<file path="config.mk">
export PLATFORM = ihp-sg13g2
export DESIGN_NAME = rx_bit_timer
export DESIGN_NICKNAME = d
export VERILOG_FILES = /design/src/rtl/usb_rx_pkg.sv /design/src/rtl/rx_bit_timer.sv
export SDC_FILE = /design/constraint.sdc
export NUM_CORES = 1
export LEC_CHECK = 0
export ABC_AREA = 1
export BUFFER_PORTS_ARGS = -buffer_cell sg13g2_buf_2
export CORE_AREA = 18 18 81 84
export CTS_BUF_LIST = sg13g2_buf_8 sg13g2_buf_16
export CTS_CLUSTER_DIAMETER = 40
export CTS_CLUSTER_SIZE = 4
export DETAILED_ROUTE_END_ITERATION = 16
export DIE_AREA = 0 0 99 102
export GPL_ROUTABILITY_DRIVEN = 0
export PLACE_DENSITY_LB_ADDON = 0.08
export SYNTH_ARGS = -nofsm -noshare
export SYNTH_HDL_FRONTEND = slang
export SYNTH_SLANG_ARGS = --single-unit
</file>
<file path="constraint.sdc">
create_clock -name clk -period 0.8 [get_ports clk]
set_input_delay 0.08 -clock clk [delete_from_list [all_inputs] [get_ports clk]]
set_output_delay 0.08 -clock clk [all_outputs]
set_load 0.01 [all_outputs]
</file>
<file path="src/rtl/usb_rx_pkg.sv">
// Shared definitions for the USB receive path: bit-timer state encoding,
// default bit/byte timing constants and the bit-stuffing run length.
package usb_rx_pkg;

    // Bit-timer states: idle, waiting for the first edge, running bit phase
    typedef enum logic [1:0] {
        IDLE  = 2'd0,
        ARMED = 2'd1,
        RUN   = 2'd2
    } rx_state_t;

    // Default system clocks per USB bit and data bits per byte
    localparam int DEF_CLKS_PER_BIT  = 8;
    localparam int DEF_BITS_PER_BYTE = 8;

    // Number of consecutive data ones after which a stuff bit follows
    localparam int STUFF_RUN_LEN = 6;

endpackage

</file>
<file path="src/rtl/rx_bit_timer.sv">
// USB receive bit-timing controller. Recovers bit phase from D+ edges,
// strobes the RX shift register once per bit, drops stuff bits and
// signals each completed byte.
//
// Strobe semantics: shift_enable, stuff_skip and stuff_err are one-cycle
// pulses with no backpressure; they are valid in the cycle they are high
// and the consumer must act in that cycle. byte_received follows the
// final shift_enable of a byte by exactly one cycle.
module rx_bit_timer
    import usb_rx_pkg::*;
#(
    parameter int CLKS_PER_BIT  = DEF_CLKS_PER_BIT,
    parameter int SAMPLE_OFFSET = 3,
    parameter int BITS_PER_BYTE = DEF_BITS_PER_BYTE
) (
    input  logic                             clk,
    input  logic                             rst,
    input  logic                             rcving,
    input  logic                             d_edge,
    input  logic                             d_decoded,
    output logic                             shift_enable,
    output logic                             stuff_skip,
    output logic                             stuff_err,
    output logic                             byte_received,
    output logic [$clog2(BITS_PER_BYTE)-1:0] bit_cnt,
    output rx_state_t                        dbg_state
);

    localparam int PH_W   = $clog2(CLKS_PER_BIT);
    localparam int BC_W   = $clog2(BITS_PER_BYTE);
    localparam int ONES_W = $clog2(STUFF_RUN_LEN + 1);

    localparam logic [PH_W-1:0]   PH_ONE    = PH_W'(1);
    localparam logic [PH_W-1:0]   PH_SAMPLE = PH_W'(SAMPLE_OFFSET);
    localparam logic [PH_W-1:0]   PH_LAST   = PH_W'(CLKS_PER_BIT - 1);
    localparam logic [BC_W-1:0]   BC_LAST   = BC_W'(BITS_PER_BYTE - 1);
    localparam logic [ONES_W-1:0] ONES_LAST = ONES_W'(STUFF_RUN_LEN - 1);

    rx_state_t         r_state;
    logic [PH_W-1:0]   r_ph;
    logic [BC_W-1:0]   r_bit_cnt;
    logic [ONES_W-1:0] r_ones_cnt;
    logic              r_skip_pend;
    logic              r_byte_received;

    logic w_sample;
    logic w_shift;
    logic w_byte_done;

    // Sample point and per-bit strobes, decoded from registered phase state
    always_comb begin
        w_sample    = (r_state == RUN) && (r_ph == PH_SAMPLE);
        w_shift     = w_sample && !r_skip_pend;
        w_byte_done = w_shift && (r_bit_cnt == BC_LAST);
    end

    // Bit-timing FSM with phase, bit and ones counters; rcving low aborts
    // everything except a byte that completes in the abort cycle itself
    always_ff @(posedge clk) begin
        if (rst) begin
            r_state         <= IDLE;
            r_ph            <= '0;
            r_bit_cnt       <= '0;
            r_ones_cnt      <= '0;
            r_skip_pend     <= 1'b0;
            r_byte_received <= 1'b0;
        end else begin
            r_byte_received <= w_byte_done;
            if (!rcving) begin
                r_state     <= IDLE;
                r_ph        <= '0;
                r_bit_cnt   <= '0;
                r_ones_cnt  <= '0;
                r_skip_pend <= 1'b0;
            end else begin
                case (r_state)
                    IDLE: begin
                        r_state <= ARMED;
                    end
                    ARMED: begin
                        // The first edge is phase 0 of the first bit
                        if (d_edge) begin
                            r_state <= RUN;
                            r_ph    <= PH_ONE;
                        end
                    end
                    RUN: begin
                        // Any edge resyncs; a coincident sample still fires
                        if (d_edge) begin
                            r_ph <= PH_ONE;
                        end else if (r_ph == PH_LAST) begin
                            r_ph <= '0;
                        end else begin
                            r_ph <= r_ph + PH_W'(1);
                        end
                        if (w_sample) begin
                            if (r_skip_pend) begin
                                r_ones_cnt  <= '0;
                                r_skip_pend <= 1'b0;
                            end else begin
                                r_ones_cnt  <= d_decoded ? r_ones_cnt + ONES_W'(1) : '0;
                                r_skip_pend <= (r_ones_cnt == ONES_LAST) && d_decoded;
                                r_bit_cnt   <= (r_bit_cnt == BC_LAST) ? '0 : r_bit_cnt + BC_W'(1);
                            end
                        end
                    end
                    default: begin
                        r_state <= IDLE;
                    end
                endcase
            end
        end
    end

    assign shift_enable  = w_shift;
    assign stuff_skip    = w_sample && r_skip_pend;
    assign stuff_err     = w_sample && r_skip_pend && d_decoded;
    assign byte_received = r_byte_received;
    assign bit_cnt       = r_bit_cnt;
    assign dbg_state     = r_state;

endmodule
</file>
==> results_dict.tcl, run 1 <==
set metrics [dict create \
    die_w_um 99 \
    status "finished, violations left" \
    cts_root_buf "buf_8" \
    cts_hold_buf 0 \
    netlist.area_leader.share_pct 50.8 \
    whs_endpoint "byte_received" \
    hp-class "input pin to flip-flop" \
    worst_r2r_path_depth 5 \
    regToRegStartpoint "r_ph[2]" \
    drv_cap 0 \
    leakage_nw 141 \
    drc 0 \
    routed_wl_um 2400 \
    crit_slowest_cell "dfrbpq_2" \
    critical_path.max_stage_delay_ps 180 \
    core_mm2 0.00401 \
    grt_max_degree 8 \
    clk_pin_slew_worst_paths_ps 30 \
    skew_ps 2.31 \
    worst_setup_path_start_kind "flip-flop" \
    area_delta_synth_final_pct 50.9 \
    path_class "flip-flop to flip-flop" \
    synth_common_cells "nand2_1, dfrbpq_1, nor2_1" \
    fmax_mhz 1090 \
    rsz0062_at_grt "true" \
    num_antenna_cells 0 \
    fp.dieH_um 102 \
    cts_buffers 3 \
    insertion_delay_ps 130 \
    timing.hold.ws_ps 85.2 \
    port_buffers 13 \
    grt_pass1_wl_um 3820 \
    crit_fanout 4 \
    taps 0 \
    wire_per_inst_um 16.9 \
    die_area_mm2 0.0101 \
    fin_ws_ps -118 \
    fanout_violations 0 \
    io_pins 14 \
    dpl.hpwl_um 1720 \
    post_route_cells_drive_above_1_share_pct 33.8 \
    ys_seq_elements 13 \
    syn_area_mm2 0.00125 \
    wl_metal2_um 1410 \
    htree_levels 1 \
    drt-pass1-iter-count 4 \
    fin_nets 148 \
    dp_cells 125 \
    num_rows 17 \
    slew_violations 0 \
    tightest_slew_ps 164 \
    cts_buffer_depth 2 \
    ys_top_cells_by_area "dfrbpq_1, nand2_1, nor2_1" \
    arrival_ps 900 \
    yosys.cell_types.count 20 \
    stdcell_area_mm2 0.00189 \
    grt_pass1_vias 678 \
    dpl_cell_area_mm2 0.00158 \
    fin_cells 142 \
    routed-wl-metal3_um 974 \
    start_util_pct 31.3 \
    synth_area_per_cell_um2 14.8 \
    crit_required_ps 780 \
    yosys_most_used_dff "dfrbpq_1" \
    ys_warn_count 1 \
    grt-ovfl-total 0 \
    finalHoldViolations 0 \
    nFillCells 251 \
    syn_inst 85 \
    antenna_found_initial 0 \
    regArea_um2 644 \
    violations "negative setup slack" \
    dr_wl_metal4_um 14 \
    hold_path.startpoint "rst" \
    max-slew-margin-rel_pct 93.4 \
    ys_seq_area_share_pct 50.8 \
    pre_cts_ws_ps -33.2 \
    cts_sinks 13 \
    fin_crit_ps 918 \
    via_per_inst 4.73 \
    grtUsageTotal_pct 3.36 \
    cts_tree "done" \
    drt_iter0_markers 37 \
    setup-tns-final_ps -775 \
    synth_most_common_cell "nand2_1" \
    r2r_end "byte_received" \
    worstPathCellList "inv_2 -> nor2b_2 -> buf_1 -> nand3_1 -> nor4_2" \
    ir_drop_mv 9.73 \
    r2r_setup_slack_ps -120 \
    multi_input_area_um2 628 \
    post-route-period-util_pct 115 \
    power_density_mw_per_mm2 734 \
    cp-end-kind "flip-flop" \
    via_count 672 \
    hold_path_depth 2 \
    finalSetupViolations 13 \
    final_antenna_net_count 0 \
    yosysTopAreaCell "dfrbpq_1" \
]
-- where the power goes --
group	switching (mW)	internal, mW
sequential	0.00232	0.887
combinational	0.0357	0.0244
clock	0.159	0.281
-- worst max-delay path by stage --
stage	cells past startpoint	startpoint	end
after floorplan	6	dbg_state[1]	bit_cnt[1]
after global placement	6	dbg_state[1]	r_ones_cnt[1]
after detailed placement	6	dbg_state[1]	r_ones_cnt[1]
after CTS	8	dbg_state[1]	bit_cnt[0]
after global routing	5	r_ph[2]	byte_received
final	5	r_ph[2]	byte_received
-- through the flow --
| step | util [%] | total power, mW |
|---|---|---|
| finish | 47.2 | 1.39 |
| global route | 47.2 | 1.44 |
| CTS | 44.5 | 1.39 |
| detailed placement | 39.3 | 0.945 |
| global placement | 39.3 | 0.946 |
| floorplan | - | 0.921 |
-- worst max-delay path, delay by kind of cell (launching register included) --
kind / cells / cell delay, ps
simple gates: 3 / 450
flops: 1 / 180
buf+inv: 2 / 130
-- flip-flops by register name, indices dropped and copies added, names as in the netlist --
register / cells
bit_cnt: 3
r_ones_cnt: 3
r_ph: 3
dbg_state: 2
byte_received: 1
r_skip_pend: 1
-- cell families after synthesis --
kind of cell           synth area share (%)
other                                 0.579
buffers and inverters                  5.35
flip-flops                             50.8
AND/OR/NAND/NOR                        30.7
AO/OA/AOI/OAI                          7.96
XOR/XNOR                               4.63
-- cells in the final DEF, fill, tap and decap left out, drive strengths merged --
cell    instances
buf            44
nand2          17
tiehi          13
nor2           13
dfrbpq         13
inv            11
a21oi           9
nand3           5
nor3            5
xor2            3
nor2b           3
o21ai           2
nor4            2
xnor2           1
and2            1
-- final cells by class --
cell class                 count  area share [%]
sequential                    13            34.0
inverter                      10            3.84
clock buffer                   3            3.74
timing repair buffer          41            19.9
tie                           13            4.99
multi-input combinational     61            33.2
clock inverter                 1           0.288
-- metal layers --
| metal | vias to the layer above | GRT usage (%) | share of wire (%) |
|---|---|---|---|
| Metal5 | - | 0 | 0 |
| Metal4 | 0 | 0 | 0.58 |
| Metal3 | 6 | 5.17 | 41 |
| Metal2 | 277 | 8.60 | 59 |
| Metal1 | 389 | - | - |
-- what timing repair did --
item / CTS / global route
gates resized for setup: 12 / 14
pin swaps: 7 / 11
setup endpoints to repair: 13 / 15
setup buffers: 11 / 4
Power figures use the tool's default switching activity.
==> run 2, diff against run 1 <==
Settings changed: CORE_AREA 18 18 81 84 to 25 25 88 91, DIE_AREA 0 0 99 102 to 0 0 113 116, GPL_ROUTABILITY_DRIVEN 0 to unset, SKIP_LAST_GASP set to 1.
==> run 2 against run 1 <==
Effect of this change:
- the flow still finishes with violations (negative setup slack)
- via count fell by 4.3%
- clock skew fell by 1.6 ps
- routed wire length rose by 1.1%
- non-clock buffer count rose by 1
- sequential power barely moved
- sequential cell count did not move
- clock-buffer cell count did not move
- final area fell by 4.6%
- core utilization fell by 2.2 points
- sequential share of layout area rose by 1.5 points
- critical path depth rose by 3
- clock power barely moved
- critical endpoint is now r_ones_cnt[2]
==> results_dict.tcl, run 2 (same netlist as run 1, synthesis figures left out) <==
set metrics [dict create \
    cts_root_buf "buf_8" \
    layout_common_cells "buf_1, buf_2, nand2_1, tiehi, nor2_1" \
    ir_drop_mv 5.70 \
    max-slew-margin-rel_pct 94.2 \
    cts_sinks 13 \
    globalplace.congestion 0.499 \
    path_common_cell "buf_2" \
    fp.dieH_um 116 \
    fin_crit_ps 890 \
    setup-tns-final_ps -735 \
    finalHoldViolations 0 \
    via_count 643 \
    cts_tree "done" \
    drt_iter0_markers 21 \
    hold_path.startpoint "rst" \
    routed_wl_um 2430 \
    clk_pin_slew_worst_paths_ps 30 \
    start_util_pct 31.3 \
    pre_cts_ws_ps -32.8 \
    rsz0062_at_grt "true" \
    crit_fanout 4 \
    violations "negative setup slack" \
    drt-pass1-iter-count 3 \
    layout_commonest_cell "buf_1" \
    final_antenna_net_count 0 \
    taps 0 \
    status "finished, violations left" \
    fmax_mhz 1120 \
    grt_pass1_vias 687 \
    power_density_mw_per_mm2 766 \
    area_delta_synth_final_pct 44.0 \
    port_buffers 13 \
    dpl_cell_area_mm2 0.00157 \
    finalSetupViolations 12 \
    htree_levels 1 \
    critPathBufInv 3 \
    stdcell_area_mm2 0.00181 \
    p_total_mw 1.38 \
    utilization_pct 45.0 \
    tightest_slew_ps 144 \
    critical_path.max_stage_delay_ps 190 \
    antenna_found_initial 0 \
    grt_pass1_wl_um 4050 \
    critPathTopFamily "simple AND/OR/NAND/NOR gates" \
    fin_nets 149 \
    grtUsageTotal_pct 2.80 \
    drv_cap 0 \
    core_mm2 0.00401 \
    crit_slowest_cell "dfrbpq_2" \
    fanout_violations 0 \
    die_area_mm2 0.0131 \
    via_per_inst 4.50 \
    fin_ws_ps -90.0 \
    dp_cells 125 \
    cp-end-kind "flip-flop" \
    cts_buffer_depth 2 \
    arrival_ps 900 \
    worst_setup_path_start_kind "flip-flop" \
    fin_cells 143 \
    dpl.hpwl_um 1870 \
    leakage_nw 140 \
    post-route-period-util_pct 111 \
    timing.hold.ws_ps 82.3 \
    cp-startpoint "dbg_state[1]" \
    grt-ovfl-total 0 \
    post_route_cells_drive_above_1_share_pct 27.3 \
    worstPathCellList "inv_4 -> nor2_2 -> buf_2 -> nand2_2 -> buf_2 -> nand2_1 -> nor2b_1 -> nor2_1" \
    io_pins 14 \
    nFillCells 265 \
    cts_buffers 3 \
    regToRegStartpoint "dbg_state[1]" \
    crit_required_ps 810 \
    skew_ps 0.697 \
    path_class "flip-flop to flip-flop" \
    num_antenna_cells 0 \
    num_rows 17 \
    die_w_um 113 \
    hp-class "input pin to flip-flop" \
    insertion_delay_ps 130 \
    slew_violations 0 \
    wire_per_inst_um 17.0 \
    grt_max_degree 8 \
    drc 0 \
]
## run 2: final timing paths
check	end	slack, ps	depth (start not counted)
worst max-delay path	r_ones_cnt[2]	-90	8
worst min-delay path	byte_received	80	2
worst max register to register	r_ones_cnt[2]	-90	8
worst min register to register	byte_received	310	2
## run 2: cell type report
class                           instances  area, um^2  area share, %
Sequential cell                        13         642           35.6
Multi-Input combinational cell         61         590           32.7
Timing Repair Buffer                   42         334           18.5
Tie cell                               13        94.3           5.23
Clock buffer                            3        70.8           3.92
Inverter                               10        68.9           3.82
Clock inverter                          1        5.44          0.302
## run 2: metal layers
| layer | up-vias | wire length, um | global-route usage, % | share of wire (%) |
|---|---|---|---|---|
| Metal1 | 394 | - | - | - |
| Metal2 | 249 | 1420 | 7.07 | 59 |
| Metal3 | 0 | 1010 | 4.40 | 41 |
| Metal4 | 0 | 0 | 0 | 0 |
| Metal5 | - | 0 | 0 | 0 |
## run 2: where the power goes
| group | total [mW] | switching (mW) | internal [mW] |
|---|---|---|---|
| registers | 0.890 | 0.00285 | 0.887 |
| logic | 0.0534 | 0.0331 | 0.0202 |
| clock network | 0.439 | 0.159 | 0.281 |
## run 2: worst reg2reg max path, delay by kind of cell (launching register included)
kind                   cells  stage delay (ps)
AND/OR/NAND/NOR            5              340
flip-flops                 1              190
buffers and inverters      3              240
## run 2: what timing repair did
item | 4_1_cts | 5_1_grt
hold buffers | 0 | 0
setup buffers | 12 | 3
resized for setup | 4 | 10
endpoints found under the setup margin | 12 | 15
pin swaps | 5 | 4
==> run 3, diff against run 2 <==
Settings changed: ABC_AREA 1 to unset.
==> run 3 against run 2 <==
Effect of this change:
- the run still ends with negative setup slack unresolved
- clock-buffer cell count is the same
- global-route usage shrank 0.086 points
- core utilization shrank 1.2 points
- final cell count shrank 11%
- synthesized cell count shrank 11%
- clock skew is essentially flat
- non-clock buffer count shrank 6
- sequential share of layout area grew 1.1 points
- clock power shrank 0.9%
==> results_dict.tcl, run 3 <==
set metrics [dict create \
    status "finished, violations left" \
    violations "negative setup slack" \
    synth_most_common_cell "dfrbpq_1" \
    synth_common_cells "dfrbpq_1, a21oi_1, nor2_1" \
    port_buffers 13 \
    syn_inst 76 \
    globalplace.congestion 0.482 \
    leakage_nw 145 \
    arrival_ps 850 \
    crit_slowest_cell "dfrbpq_2" \
    ir_drop_mv 10.2 \
    cts_tree "done" \
    finalHoldViolations 0 \
    yosys.cell_types.count 24 \
    clk_pin_slew_worst_paths_ps 30 \
    p_total_mw 1.40 \
    yosys_most_used_dff "dfrbpq_1" \
    drt-pass1-iter-count 4 \
    drt_iter0_markers 34 \
    start_util_pct 31.0 \
    layout_common_cells "buf_2, buf_1, tiehi" \
    swShare_pct 13.9 \
    timing.hold.ws_ps 141 \
    ys_warn_count 1 \
    fin_ws_ps -126 \
    critPathTopFamily "simple AND/OR/NAND/NOR gates" \
    fp.dieH_um 116 \
    cts_buffer_depth 2 \
    cp-end-kind "primary output" \
    rsz0062_at_grt "true" \
    synth_area_per_cell_um2 16.4 \
    post_route_cells_drive_above_1_share_pct 28.3 \
    ys_top_cells_by_area "dfrbpq_1, a21oi_1, and2_1" \
    taps 0 \
    fin_nets 133 \
    fanout_violations 0 \
    area_delta_synth_final_pct 41.3 \
    syn_area_mm2 0.00124 \
    yosysTopAreaCell "dfrbpq_1" \
    dpl.hpwl_um 1880 \
    grt-ovfl-total 0 \
    final_antenna_net_count 0 \
    post-route-period-util_pct 116 \
    intPower_mw 1.20 \
    cts_buffers 3 \
    skew_ps 0.676 \
    max-slew-margin-rel_pct 93.5 \
    fin_crit_ps 926 \
    insertion_delay_ps 130 \
    layout_commonest_cell "buf_2" \
    combPwrFrac_pct 5.1 \
    cts_sinks 13 \
    pwr-share-seq_pct 63.7 \
    utilization_pct 43.8 \
    path_class "flip-flop to primary output" \
    htree_levels 1 \
    tightest_slew_ps 164 \
    clkPwrFrac_pct 31.2 \
    dpl_cell_area_mm2 0.00159 \
    crit_fanout 6 \
    routed_wl_um 2380 \
    ys_seq_elements 13 \
    core_mm2 0.00401 \
    die_area_mm2 0.0131 \
    via_count 653 \
    num_rows 17 \
    grt_pass1_wl_um 3880 \
    power_density_mw_per_mm2 795 \
    antenna_found_initial 0 \
    die_w_um 113 \
    cts_root_buf "buf_8" \
    critical_path.max_stage_delay_ps 180 \
    setup-tns-final_ps -870 \
    p_switching_mw 0.195 \
    cts_hold_buf 0 \
    worstPathCellList "nand2b_1 -> buf_8 -> nor2_2 -> and2_1 -> and2_1 -> buf_2" \
    critPathBufInv 2 \
    ys_seq_area_share_pct 51.2 \
    path_common_cell "and2_1" \
    dp_cells 115 \
    grtUsageTotal_pct 2.72 \
    finalSetupViolations 11 \
    grt_pass1_vias 673 \
    slew_violations 0 \
    fin_cells 127 \
    netlist.area_leader.share_pct 51.2 \
    pre_cts_ws_ps -18.3 \
    hp-class "input pin to flip-flop" \
    stdcell_area_mm2 0.00176 \
    drc 0 \
    via_per_inst 5.14 \
    fmax_mhz 1080 \
    crit_required_ps 720 \
    nFillCells 268 \
    grt_max_degree 8 \
    wire_per_inst_um 18.7 \
    num_antenna_cells 0 \
    io_pins 14 \
    drv_cap 0 \
    worst_setup_path_start_kind "flip-flop" \
]
run 3: cell types whose count changed in the layout (fill, tap and decap cells not counted), moves of 4 or more:
cell / before / now
buf_1: 26 / 14
nand2_1: 13 / 6
and2_1: 1 / 6
inv_1: 7 / 2
nand2b_1: 0 / 5
nor2_1: 11 / 6
nand2_2: 4 / 0
run 3: power groups by stage:
stage          clock network, mW  registers [mW]  logic [mW]
2_1_floorplan                  0           0.902      0.0315
3_3_place_gp                   0           0.898      0.0645
3_5_place_dp                   0           0.898      0.0645
4_1_cts                    0.456           0.889      0.0651
5_1_grt                    0.479           0.889      0.0794
6_report                   0.435           0.890      0.0717
run 3: area by class of cell:
| class | count | area, um^2 | share of cell area (%) |
|---|---|---|---|
| clock buffer | 3 | 70.8 | 4.03 |
| clock inverter | 1 | 5.44 | 0.310 |
| inverter | 1 | 5.44 | 0.310 |
| multi-input combinational | 60 | 601 | 34.2 |
| sequential | 13 | 644 | 36.7 |
| tie | 13 | 94.3 | 5.37 |
| timing repair buffer | 36 | 336 | 19.1 |
run 3: worst register-to-register path, stage by stage (launching register included):
cell      delay (ps)
dfrbpq_1         170
nand3b_1         100
buf_4            100
buf_1             80
or2_1            140
buf_1             80
nand2_1           40
a21oi_1           60
run 3: repair_timing:
action                                 4_1_cts  5_1_grt
gates resized for setup                      2        4
setup buffers                                5        3
setup endpoints to repair                    9       14
pin swaps                                    7        7
endpoints found under the hold margin        0        0
run 3: final timing paths:
check	from	end	slack, ps	cells after the start
max	dbg_state[0]	stuff_err	-130	6
min	rst	byte_received	140	3
max reg2reg	r_ph[2]	r_skip_pend	-80	7
min reg2reg	r_ones_cnt[1]	r_ones_cnt[1]	320	2
run 3: cell families after synthesis:
family | after synthesis | share of synthesized area (%)
simple gates | 42 | 31.2
compound gates | 14 | 10.8
flops | 13 | 51.2
xor+xnor | 3 | 3.50
buf+inv | 2 | 1.02
mux | 1 | 1.61
other cells | 1 | 0.584
run 3: layer usage:
layer	wire length, um	track usage [%]	vias up	part of all wire, %
Metal1	-	-	362	-
Metal2	1300	6.93	287	55
Metal3	1050	4.20	4	44
Metal4	19	0	0	0.80
Metal5	0	0	-	0
